==> src/rtl/vec_pkg.sv <==
// Shared state encoding, vector layout helpers and LFSR constants for vector_sequencer.
package vec_pkg;

    typedef enum logic [2:0] {IDLE, RUN, DRAIN, RAND, DONE} state_t;

    localparam logic [15:0] LFSR_SEED = 16'hACE1;
    // Taps 16,14,13,11 seen from the output end of a right-shifting register
    localparam logic [15:0] LFSR_TAPS = 16'h002D;

    // Layout LSB->MSB: d_exp, out_exp, data_out_exp, x, b, a, data_in
    function automatic int unsigned vec_w(input int unsigned width, input int unsigned x_w);
        return 2 * width + x_w + 4;
    endfunction

    function automatic int unsigned off_x(input int unsigned width);
        return width + 2;
    endfunction

    function automatic int unsigned off_b(input int unsigned width, input int unsigned x_w);
        return width + x_w + 2;
    endfunction

    function automatic int unsigned off_a(input int unsigned width, input int unsigned x_w);
        return width + x_w + 3;
    endfunction

    function automatic int unsigned off_din(input int unsigned width, input int unsigned x_w);
        return width + x_w + 4;
    endfunction

    function automatic logic [15:0] lfsr_next(input logic [15:0] s);
        return {^(s & LFSR_TAPS), s[15:1]};
    endfunction

endpackage

==> src/rtl/vector_sequencer_exp_delay.sv <==
// LAT-deep shift register carrying {valid, index, expected fields}; only valid bits are reset.
module exp_delay #(
    parameter int unsigned LAT   = 1,
    parameter int unsigned IDX_W = 4,
    parameter int unsigned EXP_W = 10
) (
    input  logic             clk,
    input  logic             rst,
    input  logic             in_valid,
    input  logic [IDX_W-1:0] in_idx,
    input  logic [EXP_W-1:0] in_exp,
    output logic             out_valid,
    output logic [IDX_W-1:0] out_idx,
    output logic [EXP_W-1:0] out_exp,
    output logic             busy_c
);

    logic [LAT-1:0]   valid_q;
    logic [IDX_W-1:0] idx_q [LAT];
    logic [EXP_W-1:0] exp_q [LAT];

    always_ff @(posedge clk or posedge rst) begin
        if (rst) begin
            valid_q <= '0;
        end else begin
            valid_q[0] <= in_valid;
            for (int i = 1; i < int'(LAT); i++) begin
                valid_q[i] <= valid_q[i-1];
            end
        end
    end

    // Payload is qualified by valid, so it needs no reset
    always_ff @(posedge clk) begin
        idx_q[0] <= in_idx;
        exp_q[0] <= in_exp;
        for (int i = 1; i < int'(LAT); i++) begin
            idx_q[i] <= idx_q[i-1];
            exp_q[i] <= exp_q[i-1];
        end
    end

    assign out_valid = valid_q[LAT-1];
    assign out_idx   = idx_q[LAT-1];
    assign out_exp   = exp_q[LAT-1];
    assign busy_c    = |valid_q;

endmodule

==> src/rtl/vector_sequencer.sv <==
// Table-driven stimulus/response engine with a trailing LFSR random-stimulus phase.
module vector_sequencer
    import vec_pkg::*;
#(
    parameter int unsigned WIDTH       = 8,
    parameter int unsigned X_W         = 5,
    parameter int unsigned DEPTH       = 16,
    parameter int unsigned LAT         = 1,
    parameter int unsigned RAND_CYCLES = 30,
    localparam int unsigned AW    = $clog2(DEPTH),
    localparam int unsigned NW    = AW + 1,
    localparam int unsigned VEC_W = vec_w(WIDTH, X_W)
) (
    input  logic             clk,
    input  logic             rst,
    input  logic             load_en,
    input  logic [AW-1:0]    load_addr,
    input  logic [VEC_W-1:0] load_data,
    input  logic [NW-1:0]    num_vec,
    input  logic             start,
    output logic [WIDTH-1:0] data_in_o,
    output logic             a_o,
    output logic             b_o,
    output logic [X_W-1:0]   x_o,
    input  logic [WIDTH-1:0] data_out_i,
    input  logic             out_i,
    input  logic             d_i,
    output logic             busy,
    output logic             done,
    output logic             pass,
    output logic             mismatch,
    output logic [AW-1:0]    fail_idx,
    output logic [NW-1:0]    vecnum,
    output logic [15:0]      errors
);

    localparam int unsigned EXP_W   = WIDTH + 2;
    localparam int unsigned RW      = (RAND_CYCLES > 1) ? $clog2(RAND_CYCLES + 1) : 1;
    localparam int unsigned OFF_X   = off_x(WIDTH);
    localparam int unsigned OFF_B   = off_b(WIDTH, X_W);
    localparam int unsigned OFF_A   = off_a(WIDTH, X_W);
    localparam int unsigned OFF_DIN = off_din(WIDTH, X_W);

    state_t           state_q, state_d;
    logic             accept_c;
    logic [VEC_W-1:0] vec_table [DEPTH];
    logic [VEC_W-1:0] cur_vec;
    logic [AW-1:0]    issue_idx;
    logic [NW-1:0]    run_len;
    logic [NW-1:0]    num_clamped;
    logic [RW-1:0]    rand_cnt;
    logic [15:0]      lfsr_q;
    logic             last_issue;
    logic             rand_last;
    logic             pipe_valid;
    logic             pipe_busy;
    logic [AW-1:0]    pipe_idx;
    logic [EXP_W-1:0] pipe_exp;
    logic             miscmp_c;

    assign cur_vec     = vec_table[issue_idx];
    assign num_clamped = (num_vec > NW'(DEPTH)) ? NW'(DEPTH) : num_vec;
    assign last_issue  = (NW'(issue_idx) + NW'(1)) == run_len;
    assign rand_last   = rand_cnt == RW'(RAND_CYCLES - 1);
    assign miscmp_c    = pipe_valid && ({data_out_i, out_i, d_i} != pipe_exp);

    // Vector table: not reset, writable only while idle
    always_ff @(posedge clk) begin
        if (load_en && !busy) begin
            vec_table[load_addr] <= load_data;
        end
    end

    always_ff @(posedge clk or posedge rst) begin
        if (rst) state_q <= IDLE;
        else     state_q <= state_d;
    end

    always_comb begin
        state_d  = state_q;
        accept_c = 1'b0;
        case (state_q)
            IDLE, DONE: begin
                if (start) begin
                    accept_c = 1'b1;
                    if (num_vec != '0)         state_d = RUN;
                    else if (RAND_CYCLES != 0) state_d = RAND;
                    else                       state_d = DONE;
                end
            end
            RUN:   if (last_issue) state_d = DRAIN;
            DRAIN: if (!pipe_busy) state_d = (RAND_CYCLES != 0) ? RAND : DONE;
            RAND:  if (rand_last)  state_d = DONE;
            default: state_d = IDLE;
        endcase
    end

    // Issue pointer, run length, random-phase counter and LFSR
    always_ff @(posedge clk or posedge rst) begin
        if (rst) begin
            issue_idx <= '0;
            run_len   <= '0;
            rand_cnt  <= '0;
            lfsr_q    <= LFSR_SEED;
        end else if (accept_c) begin
            issue_idx <= '0;
            run_len   <= num_clamped;
            rand_cnt  <= '0;
            lfsr_q    <= LFSR_SEED;
        end else begin
            if (state_q == RUN) issue_idx <= issue_idx + AW'(1);
            if (state_q == RAND) begin
                rand_cnt <= rand_cnt + RW'(1);
                lfsr_q   <= lfsr_next(lfsr_q);
            end
        end
    end

    // Stimulus outputs hold their value outside RUN/RAND
    always_ff @(posedge clk or posedge rst) begin
        if (rst) begin
            data_in_o <= '0;
            a_o       <= 1'b0;
            b_o       <= 1'b0;
            x_o       <= '0;
        end else if (state_q == RUN) begin
            data_in_o <= cur_vec[OFF_DIN +: WIDTH];
            a_o       <= cur_vec[OFF_A];
            b_o       <= cur_vec[OFF_B];
            x_o       <= cur_vec[OFF_X +: X_W];
        end else if (state_q == RAND) begin
            data_in_o <= lfsr_q[WIDTH-1:0];
            a_o       <= lfsr_q[8];
            b_o       <= lfsr_q[9];
            x_o       <= lfsr_q[X_W+9:10];
        end
    end

    exp_delay #(
        .LAT   (LAT),
        .IDX_W (AW),
        .EXP_W (EXP_W)
    ) u_exp_delay (
        .clk       (clk),
        .rst       (rst),
        .in_valid  (state_q == RUN),
        .in_idx    (issue_idx),
        .in_exp    (cur_vec[EXP_W-1:0]),
        .out_valid (pipe_valid),
        .out_idx   (pipe_idx),
        .out_exp   (pipe_exp),
        .busy_c    (pipe_busy)
    );

    // Compare results and saturating error count
    always_ff @(posedge clk or posedge rst) begin
        if (rst) begin
            mismatch <= 1'b0;
            vecnum   <= '0;
            errors   <= '0;
            fail_idx <= '0;
        end else begin
            mismatch <= miscmp_c;
            if (accept_c) begin
                vecnum   <= '0;
                errors   <= '0;
                fail_idx <= '0;
            end else if (pipe_valid) begin
                vecnum <= vecnum + NW'(1);
                if (miscmp_c) begin
                    fail_idx <= pipe_idx;
                    if (errors != 16'hFFFF) errors <= errors + 16'd1;
                end
            end
        end
    end

    always_ff @(posedge clk or posedge rst) begin
        if (rst) begin
            busy <= 1'b0;
            done <= 1'b0;
            pass <= 1'b0;
        end else begin
            busy <= (state_d == RUN) || (state_d == DRAIN) || (state_d == RAND);
            done <= (state_d == DONE);
            pass <= (state_d == DONE) && (accept_c || errors == 16'd0);
        end
    end

endmodule

==> config.mk <==
export PLATFORM = ihp-sg13g2
export DESIGN_NAME = vector_sequencer
export DESIGN_NICKNAME = d
export VERILOG_FILES = /design/src/rtl/vec_pkg.sv /design/src/rtl/vector_sequencer_exp_delay.sv /design/src/rtl/vector_sequencer.sv
export SDC_FILE = /design/constraint.sdc
export NUM_CORES = 1
export LEC_CHECK = 0
export BUFFER_PORTS_ARGS = -buffer_cell sg13g2_buf_2
export CAP_MARGIN = 20
export CORE_MARGIN = 24
export CORE_UTILIZATION = 30
export CTS_BUF_LIST = sg13g2_buf_4 sg13g2_buf_8 sg13g2_buf_16
export CTS_CLUSTER_DIAMETER = 100
export DETAILED_ROUTE_END_ITERATION = 8
export GPL_ROUTABILITY_DRIVEN = 0
export GPL_TIMING_DRIVEN = 0
export HOLD_SLACK_MARGIN = 0.12
export PLACE_DENSITY = 0.45
export SYNTH_ARGS = -nofsm -noshare
export SYNTH_HDL_FRONTEND = slang
export SYNTH_SLANG_ARGS = --single-unit
==> constraint.sdc <==
create_clock -name clk -period 3 [get_ports clk]
set_clock_uncertainty 0.2 [all_clocks]
set_input_delay 0.6 -clock clk [delete_from_list [all_inputs] [get_ports clk]]
set_output_delay 0.6 -clock clk [all_outputs]
set_load 0.005 [all_outputs]
# == Word level (Yosys, flattened, before mapping) ==
# Memory sizes are Yosys's and may differ from the RTL's.
# Index checks and enable logic that the tools add are counted.
# word_totals
ff_bits,78
latch_bits,0
mem_bits_rw,414
romBits,0
in_bits,48
out_inout_bits,44
wordCells,92
n_memories,3
# mem_list
memory,depth,word_bits,read_ports,rd_clocked_by_memory_dff,write_ports,line,source
vec_table,16,25,1,0,1,vector_sequencer.sv:46,logic [VEC_W-1:0] vec_table [DEPTH];
u_exp_delay.exp_q,1,10,1,0,1,vector_sequencer_exp_delay.sv:20,logic [EXP_W-1:0] exp_q [LAT];
u_exp_delay.idx_q,1,4,1,0,1,vector_sequencer_exp_delay.sv:19,logic [IDX_W-1:0] idx_q [LAT];
# op_classes
addsub,5
mul,0
div_mod_pow,0
order_cmp,1
eq_ne,12
shift,0
mux,34
bitwise,0
reduce_logical,20
# op_table
operator,n
$mux 16,6
$mux 5,7
$mux 4,5
$add 16x1->16 const B,1
$logic_not 16->1,1
$mux 8,2
$ne 16x16->1 const B,1
$reduce_xor 16->1,1
$eq 3x2->1 const B,4
$mux 3,4
$pmux 3 s4,1
$reduce_bool 2->1,6
$add 5x1->5 const B,2
$ne 10x10->1,1
$mux 1,8
$eq 3x1->1 const B,2
$eq 3x3->1 const B,2
$add 4x1->5 const B,1
$eq 5x5->1,1
$eq 5x5->1 const B,1
$gt 5x5->1 const B,1
$reduce_bool 5->1,1
$add 4x1->4 const B,1
$logic_and 1x1->1,3
7 further kinds,9

# == Depth between registers and ports, before layout ==
# Gate-level depths: netlist of run 1.
# logic_depth
ltp_word,7
mapped_depth,9
mapped_depth_nobuf,6

# == Hierarchy ==
# Synthesis of run 1 repeated with hierarchy kept, for this count alone.
# unflattened
cells_unflattened,1621
hier_area_um2,41968.7
# by_module_without_submodules
module,n_inst,cells_per_inst,area_each_um2,seq_area_each_um2
vector_sequencer,1,1603,41212.1,23318.7
exp_delay,1,18,756.6,734.8

# == Worst setup path before layout of run 1 ==
# No wires, ideal clock.
# synth_timing
kind,input to register
from,input data_out_i[0]
to,register errors[12]
setup_time_ps,118
t_arrival_ps,1371
required_time_ps,2682
setup_slack_ps,1311
cell_stages,7
n_path_buf,2
cell_sequence,xor2_1 nor4_2 and4_1 buf_2 buf_4 nor4_2 mux2_1
# synth_via
elab_chain_len,4
# synth_lines
element,line,source
from (decl),vector_sequencer.sv:25,"input logic [WIDTH-1:0] data_out_i,"
$ne 10x10->1,vector_sequencer.sv:65,"assign miscmp_c = pipe_valid && ({data_out_i, out_i, d_i} != pipe_exp);"
$logic_and 1x1->1,vector_sequencer.sv:65,
$reduce_bool 2->1 (no source line),--,
$reduce_and 3->1 (no source line),--,
to (signal assigned),vector_sequencer.sv:172,if (errors != 16'hFFFF) errors <= errors + 16'd1;
to (decl),vector_sequencer.sv:34,output logic [15:0] errors
# No other way between the ends.
# A chain may end at the register's enable or synchronous reset.

# == Worst setup path in the final report of run 1 ==
# layout_timing
from,register issue_idx[0]
to,memory u_exp_delay.exp_q[0][0]
# layout_via
elab_chain_len,1
# layout_lines
element,line,source
from (decl),vector_sequencer.sv:48,logic [AW-1:0] issue_idx;
from (signal assigned),vector_sequencer.sv:111,if (state_q == RUN) issue_idx <= issue_idx + AW'(1);
$mem_v2 16x25,--,
named net cur_vec[0],vector_sequencer.sv:47,logic [VEC_W-1:0] cur_vec;
to (decl),vector_sequencer_exp_delay.sv:20,
# The timed path passes the listed nets, and every way through them passes these cells.

==> metrics.md, run 1 <==
| Metric | Value |
|---|---|
| Status | complete, but fails checks |
| Violated checks | fanout limit |
| Total Wirelength | about 96000 um |
| Drt pass-1 iters | 4 |
| Vias in the first global route | roughly 15k |
| Pwr dens | around 440 nW/um^2 |
| Starting Density | a little under a third |
| Arr. time, crit path | about 2700 ps |
| Fill count | between 8k and 9k |
| FMAX | 363 MHz |
| Sequential area share after synthesis | about 58% |
| Post-Syn Instances | 1565 |
| Die Area | roughly 180000 sq um |
| CTS sink count | 491 |
| Max-fanout violation count | 1 |
| Global-route wire length before repair | between 100000 and 150000 um |
| Area growth syn-to-layout | 22.1% |
| Dpl cell area | ~46000 sq um |
| TritonCTS clock tree | done |
| Via-to-Cell Ratio | between 6 and 7 |
| Syn. warnings | 1 |
| Most frequent cell after synthesis | dfrbpq_1 |
| Die H | roughly 420 um |
| Wirelength per Cell | around 42 um |
| Total track usage | 7.11% |
| Drt drc | 0 |
| Die width | roughly 420 um |
| CP Data Required Time | about 3000 ps |
| Grt total ovfl | 0 |
| Setup bufs post-CTS | 0 |
| Setup violators final | 0 |
| Clk root buf | buf_16 |
| Leakage | 5.70 uW |
| Share of layout cells above drive strength 1 | 12.1% |
| Area leader, netlist | dfrbpq_1 |
| Clk Latency, worst-skew pair | approximately 350 ps |
| # Taps | 0 |
| Std-Cell Rows | between 90 and 100 |
| Reg clk slew, reported paths | 20 ps |
| CP startpoint kind | flop |
| Synth Cell Area | ~42000 sq um |
| Ant diodes | 0 |
| Worst setup EP type | flop |
| Hold WC Path Type | flop to flop |
| Top cells by count, synth | 491 x dfrbpq_1, 405 x mux2_1, 110 x mux4_1 |
| Crit path kind | flop to flop |
| Finished Cell Area | 50700 sq um |
| Final period utilization | 91.9% |
| Worst rel slew slack | approximately three quarters |
| Unique cell type count in the Yosys netlist | 33 |
| Vias | 13.9k |
| Max clock buf depth | 3 |
| Flop and latch count out of synthesis | about 500 |
| I/O Buffers | 60 |
| Maximum number of pins on one net before global-route repair | 17 |
| DRT iter0 DRCs | between 500 and 600 |
| Antenna viol nets, final | 0 |
| Post-synth top flop | dfrbpq_1 |
| Total CTS buffers | 80 |
| CTS H-tree depth | 4 |
| Worst VDD drop | 0.0103 V |
| Fin. max-slew vios | 0 |
| Max Cap Viol | 0 |
| I/O pin cnt | 92 |
| Final Total Pwr | around 22000 uW |
| Final Hold Fails | 0 |
| Dpl hpwl | 72300 um |
| Fin crit period | around 2800 ps |
| RSZ-0062 raised after global routing | no |
| Synth top area cells | dfrbpq_1 58%, mux2_1 18%, mux4_1 10%, buf_8 2.2%, buf_1 1.2% |
| Crit path max fanout | 8 |
| Post-synth top area share | about 58% |
| Initial antenna violation count | 1 |
| Core box area | roughly 140000 sq um |
| Fin nets | 2349 |
| WHS | 114 ps |
| Synth Area per Inst | 26.5 sq um |
| Worst-Margin Slew | ~620 ps |
## layer usage
layer   vias to the layer above  wire length (um)  track usage, %
Metal4                        2               910          0.0165
Metal5                        -                14               0
Metal1                     7284                 -               -
Metal2                     6460             46200            15.2
Metal3                      107             49200            13.3
## cells in the final DEF, fill, tap and decap left out, drive strengths merged
cell type	netlist	final
a21oi	52	52
or3	12	12
nor2	46	46
nand3	13	13
nand2b	17	17
xor2	16	16
buf	194	459
a221oi	9	9
dfrbpq	491	491
dlygate4sd3	0	60
and4	5	5
tiehi	1	414
mux4	110	110
and3	2	2
xnor2	9	9
nor2b	8	8
o21ai	33	33
a22oi	39	39
nor4	11	11
nor3	7	7
inv	19	21
mux2	405	405
nand2	36	36
nand4	15	15
and2	9	9
a21o	5	5
nand3b	1	1
## final cells by class
type | count | area, sq um | area share, %
Multi-Input combinational cell | 860 | 15000 | 29.5
Tie cell | 414 | 3000 | 5.93
Clock buffer | 84 | 3770 | 7.43
Clock inverter | 2 | 10.9 | 0.0215
Timing Repair Buffer | 241 | 2400 | 4.74
Inverter | 19 | 109 | 0.215
Sequential cell | 491 | 24100 | 47.4
Buffer | 194 | 2380 | 4.70
## worst paths after layout
check	slack (ps)	cells after the start	startpoint	to
max	240	8	issue_idx[0]	u_exp_delay.exp_q[0][0]
min	110	2	fail_idx[3]	fail_idx[3]
max reg2reg	240	8	issue_idx[0]	u_exp_delay.exp_q[0][0]
min reg2reg	110	2	fail_idx[3]	fail_idx[3]
max in group asynchronous	1340	6	rst	lfsr_q[9]
min in group asynchronous	620	4	rst	vecnum[4]
## per-stage QoR
| step | setup TNS (ps) | instances | util (%) | worst slack (ps) |
|---|---|---|---|---|
| 2_1_floorplan | 0 | 1978 | - | 654 |
| 3_3_place_gp | -2.63 | 2038 | 33.0 | -1.15 |
| 3_5_place_dp | 0 | 2159 | 33.7 | 18.8 |
| 4_1_cts | 0 | 2305 | 37.2 | 27.5 |
| 5_1_grt | 0 | 2305 | 37.2 | 21.6 |
| 6_report | 0 | 2305 | 37.2 | 242 |
## state kept, by name, summed over array words and instances (netlist names)
register / cells
vec_table: 400
errors: 16
b_o: 1
busy: 1
state_q: 2
rand_cnt: 5
fail_idx: 4
u_exp_delay.exp_q: 10
done: 1
pass: 1
run_len: 5
u_exp_delay.busy_c: 1
vecnum: 5
x_o: 5
lfsr_q: 16
mismatch: 1
u_exp_delay.idx_q: 4
data_in_o: 8
issue_idx: 4
a_o: 1
## critical path: stages, from the launching register on
cell and delay, ps:
dfrbpq_1 200, buf_4 100, buf_1 240, buf_4 190, buf_1 340, buf_4 240, buf_1 470, mux4_1 360
mux4_1 270
## cells by family (layout without fill, tap and decap cells)
group / Yosys count / after routing / synth area share (%)
XOR/XNOR: 25 / 25 / 0.874
multiplexers: 515 / 515 / 27.8
AO/OA/AOI/OAI: 138 / 138 / 3.34
other: 1 / 414 / 0.0175
flip-flops: 491 / 491 / 57.9
buffers and inverters: 213 / 540 / 6.00
AND/OR/NAND/NOR: 182 / 182 / 4.05
## repair_timing
item | CTS | global route
hold buffers | 60 | 0
setup endpoints to repair | 0 | 3
hold endpoints to repair | 60 | 0
gates resized for setup | 0 | 1
## report_power, final
group,total (uW),switching [uW],internal [uW]
registers,11100,457,10600
clock network,6100,2080,4020
logic,4970,2100,2860
total,22100,4640,17500
No activity file was read; power rests on OpenSTA's default activity.
==> run 2, diff against run 1 <==
- ABC_CLOCK_PERIOD_IN_PS: unset -> 3000
- HOLD_SLACK_MARGIN: 0.12 -> unset
- PLACE_DENSITY: 0.45 -> 0.44
==> run 2 against run 1 <==
Compared with the run above: first-iteration DRC count fell by 12%; largest power group unchanged; count of clock-buffer cells in the layout fell by 3; wire length rose by 1.8%; worst setup slack improved by 3.9 ps; critical path type unchanged; via count fell by 1.3%; the flow still finishes with violations (fanout limit); largest cell class unchanged.
==> metrics.md, run 2 (synthesized netlist as in run 1, its figures left out) <==
| Metric | Value |
|---|---|
| Status | complete, but fails checks (unchanged) |
| Violated checks | fanout limit (unchanged) |
| Wirelength per Cell | 43.7 um (was 41.8 um) |
| Worst setup EP type | flop (unchanged) |
| TNS Setup | 0 ps (unchanged) |
| CP Data Required Time | 2980 ps (about the same) |
| Routed length on Metal4 | 869 um (was 910 um) |
| Hold WC Path Type | flop to flop (unchanged) |
| Finished Cell Area | 49600 sq um (was 50700 sq um) |
| Grt total ovfl | 0 (unchanged) |
| Max FFs per register | 400 (unchanged) |
| Peak per-stage delay on the critical path | 400 ps (was 470 ps) |
| Fill count | 8228 (was 8236) |
| Core box area | 136000 sq um (unchanged) |
| Most common cell after layout, fill and taps aside | dfrbpq_1 (unchanged) |
| Drt drc | 0 (unchanged) |
| Arr. time, crit path | 2740 ps (about the same) |
| Max clock buf depth | 3 (unchanged) |
| CTS sink count | 491 (unchanged) |
| # Taps | 0 (unchanged) |
| Reg clk slew, reported paths | 20 ps (about the same) |
| Die H | 420 um (unchanged) |
| Area growth syn-to-layout | 19.6% (was 22.1%) |
| Global-route wire length before repair | 137000 um (was 136000 um) |
| Fin. max-slew vios | 0 (unchanged) |
| Maximum number of pins on one net before global-route repair | 17 (unchanged) |
| Worst rel slew slack | 74.5% (was 75.2%) |
| Max-fanout violation count | 1 (unchanged) |
| Crit path kind | flop to flop (unchanged) |
| Total CTS buffers | 79 (was 80) |
| Setup violators final | 0 (unchanged) |
| Final period utilization | 91.8% (was 91.9%) |
| Fin crit period | 2750 ps (was 2760 ps) |
| CP max-delay cell | buf_1 (unchanged) |
| Leakage | 5.76 uW (was 5.70 uW) |
| Dpl cell area | 45900 sq um (unchanged) |
| TritonCTS clock tree | done (unchanged) |
| Metal3 WL | 51500 um (was 49200 um) |
| Max Cap Viol | 0 (unchanged) |
| Wl on Metal2 | 45600 um (was 46200 um) |
| Pwr dens | 441 nW/um^2 (was 437 nW/um^2) |
| Vias | 13.7k (was 13.9k) |
| Clk root buf | buf_16 (unchanged) |
| Final Hold Fails | 0 (unchanged) |
| Via-to-Cell Ratio | 6.09 (was 6.01) |
| Largest registers | vec_table x400, errors x16, lfsr_q x16 (unchanged) |
| Clk Latency, worst-skew pair | 340 ps (was 350 ps) |
| CTS H-tree depth | 4 (unchanged) |
| I/O Buffers | 60 (unchanged) |
| Std-Cell Rows | 97 (unchanged) |
| Reg area | 24100 sq um (unchanged) |
| Total track usage | 7.23% (was 7.11%) |
| Crit path max fanout | 8 (unchanged) |
| Fin nets | 2288 (was 2349) |
| Worst VDD drop | 0.0110 V (was 0.0103 V) |
| Vias in the first global route | 15.3k (was 15.5k) |
| FMAX | 363 MHz (about the same) |
| Starting Density | 30.4% (unchanged) |
| Share of layout cells above drive strength 1 | 12.3% (was 12.1%) |
| RSZ-0062 raised after global routing | no (unchanged) |
| Dpl hpwl | 73700 um (was 72300 um) |
| CP startpoint kind | flop (unchanged) |
| DRT iter0 DRCs | 450 (was 509) |
| Die Area | 176000 sq um (unchanged) |
| Biggest register | vec_table (unchanged) |
| CP Cell Sequence | buf_4 -> buf_4 -> buf_1 -> buf_4 -> buf_1 -> buf_2 -> buf_1 -> mux4_1 -> mux4_1 (was buf_4 -> buf_1 -> buf_4 -> buf_1 -> buf_4 -> buf_1 -> mux4_1 -> mux4_1) |
| Multi-input logic area | 15000 sq um (unchanged) |
| Total Wirelength | 98100 um (was 96400 um) |
| I/O pin cnt | 92 (unchanged) |
| Die width | 420 um (unchanged) |
| Ant diodes | 0 (unchanged) |
| Most frequent cells in the layout | 491 x dfrbpq_1, 414 x tiehi, 405 x mux2_1 (unchanged) |
| Worst-Margin Slew | 640 ps (was 622 ps) |
| Drt pass-1 iters | 4 (unchanged) |
| Antenna viol nets, final | 0 (unchanged) |
| Initial antenna violation count | 2 (was 1) |
[run 2: area by class of cell]
cell class	instances	area share, %
flip-flops and latches	491	48.4
multi-input cells	860	30.2
clock buffers	81	7.40
tie cells	414	6.05
plain buffers	194	4.80
repair buffers	181	2.87
inverters	19	0.219
clock inverters	4	0.0475
[run 2: what timing repair did]
action | in CTS | in global routing
hold buffers | 0 | 0
endpoints found under the setup margin | 0 | 3
endpoints found under the hold margin | 0 | 0
setup buffers | 0 | 0
resized for setup | 0 | 2
[run 2: stage by stage]
stage               setup WS (ps)  utilization, %  total power, uW  hold slack [ps]  std cells
floorplan                     654               -            14400            -4.54       1978
global placement            -29.3            33.0            15700            -1.27       2038
detailed placement           34.8            33.7            16000           -0.443       2159
CTS                          14.9            36.4            22000             6.62       2244
global route                 30.8            36.4            22700             8.63       2244
finish                        246            36.4            21900             4.95       2244
[run 2: path summary, 6_finish.rpt]
| kind | startpoint | endpoint | slack, ps | cells past startpoint |
|---|---|---|---|---|
| max | issue_idx[1] | u_exp_delay.exp_q[0][0] | 250 | 9 |
| min reg2reg | issue_idx[3] | u_exp_delay.idx_q[0][3] | 5 | 0 |
| min in group asynchronous | rst | lfsr_q[5] | 480 | 3 |
| max in group asynchronous | rst | lfsr_q[8] | 1540 | 5 |
| max reg2reg | issue_idx[1] | u_exp_delay.exp_q[0][0] | 250 | 9 |
| min | issue_idx[3] | u_exp_delay.idx_q[0][3] | 5 | 0 |
[run 2: critical path, delay by kind of cell (launching register included)]
family,cells,cell delay (ps)
muxes,2,570
buffers and inverters,7,1640
DFF,1,180
[run 2: layer usage]
metal | global-route usage [%] | part of all wire [%] | up-vias
Metal3 | 13.8 | 52 | 122
Metal2 | 15.0 | 46 | 6413
Metal4 | 0.0967 | 0.89 | 6
Metal1 | - | - | 7126
Metal5 | 0.0326 | 0.17 | -
[run 2: power breakdown]
part | internal [uW] | switching, uW
Clock | 3930 | 2080
Sequential | 10600 | 466
Combinational | 2690 | 2090
Total | 17200 | 4640
==> run 3, diff against run 2 <==
- CORE_UTILIZATION: 30 -> 35
- PLACE_DENSITY: 0.44 -> 0.5
- SYNTH_HIERARCHICAL: unset -> 1
==> run 3 against run 2 <==
Compared with the run above: the run still ends with fanout limit unresolved; design area increased by 0.91%; area after synthesis increased by 1.1%; wire length decreased by 2.5%; first-iteration DRC count increased by 18%; non-clock buffer count increased by 2; synthesized cell count increased by 3.6%; die area decreased by 12%; maximum frequency decreased by 1.4%; worst hold slack got worse by 2.5 ps; power decreased by 6.2%; critical endpoint is now u_exp_delay/exp_q[0][3]; highest routed layer is now Metal4.
==> metrics.md, run 3 <==
| Metric | Value |
|---|---|
| Via-to-Cell Ratio | 6.08 (was 6.09) |
| Drt drc | 0 (unchanged) |
| Total CTS buffers | 79 (unchanged) |
| Share of layout cells above drive strength 1 | 11.6% (was 12.3%) |
| Max layer used | Metal4 (was Metal5) |
| Worst VDD drop | 0.00759 V (was 0.0110 V) |
| Max clock buf depth | 3 (unchanged) |
| Ant diodes | 0 (unchanged) |
| Post-Syn Instances | 1621 (was 1565) |
| Final Non-Filler Cells | 2299 (was 2244) |
| TritonCTS clock tree | done (unchanged) |
| RSZ-0062 raised after global routing | no (unchanged) |
| Dpl hpwl | 73000 um (was 73700 um) |
| Std-Cell Rows | 90 (was 97) |
| Drt pass-1 iters | 4 (unchanged) |
| Max-fanout violation count | 1 (unchanged) |
| Maximum number of pins on one net before global-route repair | 17 (unchanged) |
| I/O pin cnt | 92 (unchanged) |
| Setup bufs post-CTS | 0 (unchanged) |
| FMAX | 358 MHz (was 363 MHz) |
| Fin nets | 2345 (was 2288) |
| Clk Latency, worst-skew pair | 340 ps (about the same) |
| Global-route wire length before repair | 136000 um (was 137000 um) |
| DRT iter0 DRCs | 529 (was 450) |
| Max Cap Viol | 0 (unchanged) |
| Wl on Metal2 | 47800 um (was 45600 um) |
| Antenna viol nets, final | 0 (unchanged) |
| Leakage | 4.57 uW (was 5.76 uW) |
| Fin crit period | 2790 ps (was 2750 ps) |
| Die Area | 155000 sq um (was 176000 sq um) |
| Grt total ovfl | 0 (unchanged) |
| Fill count | 6717 (was 8228) |
| Die H | 394 um (was 420 um) |
| Die width | 394 um (was 420 um) |
| Post-synth top area share | 57.3% (was 57.9%) |
| Top cells by count, synth | 491 x dfrbpq_1, 446 x mux2_1, 101 x mux4_1 (was 491 x dfrbpq_1, 405 x mux2_1, 110 x mux4_1) |
| Crit path max fanout | 8 (unchanged) |
| Area leader, netlist | dfrbpq_1 (unchanged) |
| Wirelength per Cell | 41.6 um (was 43.7 um) |
| Largest registers | vec_table x400, errors x16, lfsr_q x16 (unchanged) |
| Final Total Pwr | 20500 uW (was 21900 uW) |
| Status | complete, but fails checks (unchanged) |
| Crit path kind | flop to flop (unchanged) |
| Initial antenna violation count | 2 (unchanged) |
| Pre-CTS WS | -8.51 ps (was 34.8 ps) |
| Vias in the first global route | 15.6k (was 15.3k) |
| Most frequent cell after synthesis | dfrbpq_1 (unchanged) |
| Worst setup EP type | flop (unchanged) |
| Syn. warnings | 4 (was 1) |
| Reg clk slew, reported paths | 30 ps (was 20 ps) |
| I/O Buffers | 60 (unchanged) |
| CP startpoint kind | flop (unchanged) |
| Starting Density | 35.6% (was 30.4%) |
| Synth top area cells | dfrbpq_1 57%, mux2_1 19%, mux4_1 9.2%, buf_8 1.6%, buf_4 1.5% (was dfrbpq_1 58%, mux2_1 18%, mux4_1 10%, buf_8 2.2%, buf_1 1.2%) |
| CP Data Required Time | 2930 ps (was 2980 ps) |
| Arr. time, crit path | 2720 ps (was 2740 ps) |
| Setup violators final | 0 (unchanged) |
| Routed length on Metal4 | 748 um (was 869 um) |
| Final Hold Fails | 0 (unchanged) |
| Unique cell type count in the Yosys netlist | 37 (was 33) |
| Total Wirelength | 95700 um (was 98100 um) |
| Clk root buf | buf_16 (unchanged) |
| Worst reg2reg setup slack | 210 ps (was 250 ps) |
| Pwr dens | 410 nW/um^2 (was 441 nW/um^2) |
| Final worst slack | 208 ps (was 246 ps) |
| Fin. max-slew vios | 0 (unchanged) |
| Violated checks | fanout limit (unchanged) |
| Synth Area per Inst | 25.9 sq um (was 26.5 sq um) |
| Hold WC Path Type | flop to flop (unchanged) |
| Max FFs per register | 400 (unchanged) |
| WHS | 2.47 ps (was 4.95 ps) |
| Sequential area share after synthesis | 57.3% (was 57.9%) |
| Most common cell after layout, fill and taps aside | dfrbpq_1 (unchanged) |
| CP Cell Sequence | buf_4 -> buf_8 -> buf_1 -> buf_4 -> buf_2 -> buf_4 -> buf_1 -> buf_2 -> buf_1 -> a21oi_1 -> o21ai_1 (was buf_4 -> buf_4 -> buf_1 -> buf_4 -> buf_1 -> buf_2 -> buf_1 -> mux4_1 -> mux4_1) |
| Synth Cell Area | 42000 sq um (was 41500 sq um) |
| CTS sink count | 491 (unchanged) |
| Worst rel slew slack | 75.6% (was 74.5%) |
| Core box area | 118000 sq um (was 136000 sq um) |
| Vias | 14.0k (was 13.7k) |
| # Taps | 0 (unchanged) |
| Final period utilization | 93.1% (was 91.8%) |
| Most frequent cells in the layout | 491 x dfrbpq_1, 446 x mux2_1, 414 x tiehi (was 491 x dfrbpq_1, 414 x tiehi, 405 x mux2_1) |
| Biggest register | vec_table (unchanged) |
| Inst Count DP | 2215 (was 2159) |
| Total track usage | 8.04% (was 7.23%) |
| CTS H-tree depth | 4 (unchanged) |
| Metal3 WL | 47200 um (was 51500 um) |
| Worst-Margin Slew | 612 ps (was 640 ps) |
| Post-synth top flop | dfrbpq_1 (unchanged) |
| Peak per-stage delay on the critical path | 300 ps (was 400 ps) |
| CP max-delay cell | buf_1 (unchanged) |
| Flop and latch count out of synthesis | 491 (unchanged) |
| Area growth syn-to-layout | 19.4% (was 19.6%) |
-- run 3: stage by stage --
| stage | setup TNS [ps] | util (%) | instance area (sq um) |
|---|---|---|---|
| floorplan | 0 | - | 45000 |
| detailed placement | -8.51 | 39.4 | 46400 |
| finish | 0 | 42.6 | 50100 |
| CTS | 0 | 42.5 | 50100 |
| global placement | 0 | 38.6 | 45500 |
| global route | 0 | 42.6 | 50100 |
-- run 3: logic make-up (layout without fill, tap and decap cells) --
group                  after synthesis  after routing  synth area share, %
XOR/XNOR                            25             25                0.865
multiplexers                       547            547                 28.5
flip-flops                         491            491                 57.3
other                                2            414               0.0346
AND/OR/NAND/NOR                    245            245                 5.19
AO/OA/AOI/OAI                      102            102                 2.44
buffers and inverters              209            475                 5.70
-- run 3: per-layer routing --
| metal | up-vias | track usage (%) |
|---|---|---|
| Metal5 | - | 0 |
| Metal4 | 0 | 0.0512 |
| Metal3 | 107 | 14.5 |
| Metal2 | 6593 | 17.8 |
| Metal1 | 7281 | - |
-- run 3: what timing repair did --
item / CTS / global route
setup endpoints to repair: 0 / 3
gates resized for setup: 0 / 1
endpoints found under the hold margin: 1 / 0
hold buffers: 1 / 0
-- run 3: critical path, delay by kind of cell (launching register included) --
family | cells | cell delay [ps]
AOI/OAI and AO/OA | 2 | 390
buffers and inverters | 9 | 1800
DFF | 1 | 180
-- run 3: worst paths after layout --
check,depth (start not counted),from,end
max in group asynchronous,6,rst,vecnum[0]
worst min-delay path,0,issue_idx[3],u_exp_delay/idx_q[0][3]
worst min register to register,0,issue_idx[3],u_exp_delay/idx_q[0][3]
min in group asynchronous,2,rst,u_exp_delay/busy_c
worst max register to register,11,issue_idx[1],u_exp_delay/exp_q[0][3]
worst max-delay path,11,issue_idx[1],u_exp_delay/exp_q[0][3]
-- run 3: power by group --
part	internal [uW]	total, uW	switching, uW
Clock	3930	5980	2050
Sequential	10100	10400	341
Combinational	2310	4100	1790
Total	16300	20500	4170
-- run 3: layout make-up --
type	instances	area, sq um	share of cell area (%)
flip-flops and latches	491	24100	48.0
repair buffers	183	1450	2.89
clock inverters	2	16.3	0.0326
tie cells	414	3000	6.00
plain buffers	194	2300	4.60
clock buffers	81	3670	7.33
inverters	15	88.9	0.177
multi-input cells	919	15500	31.0
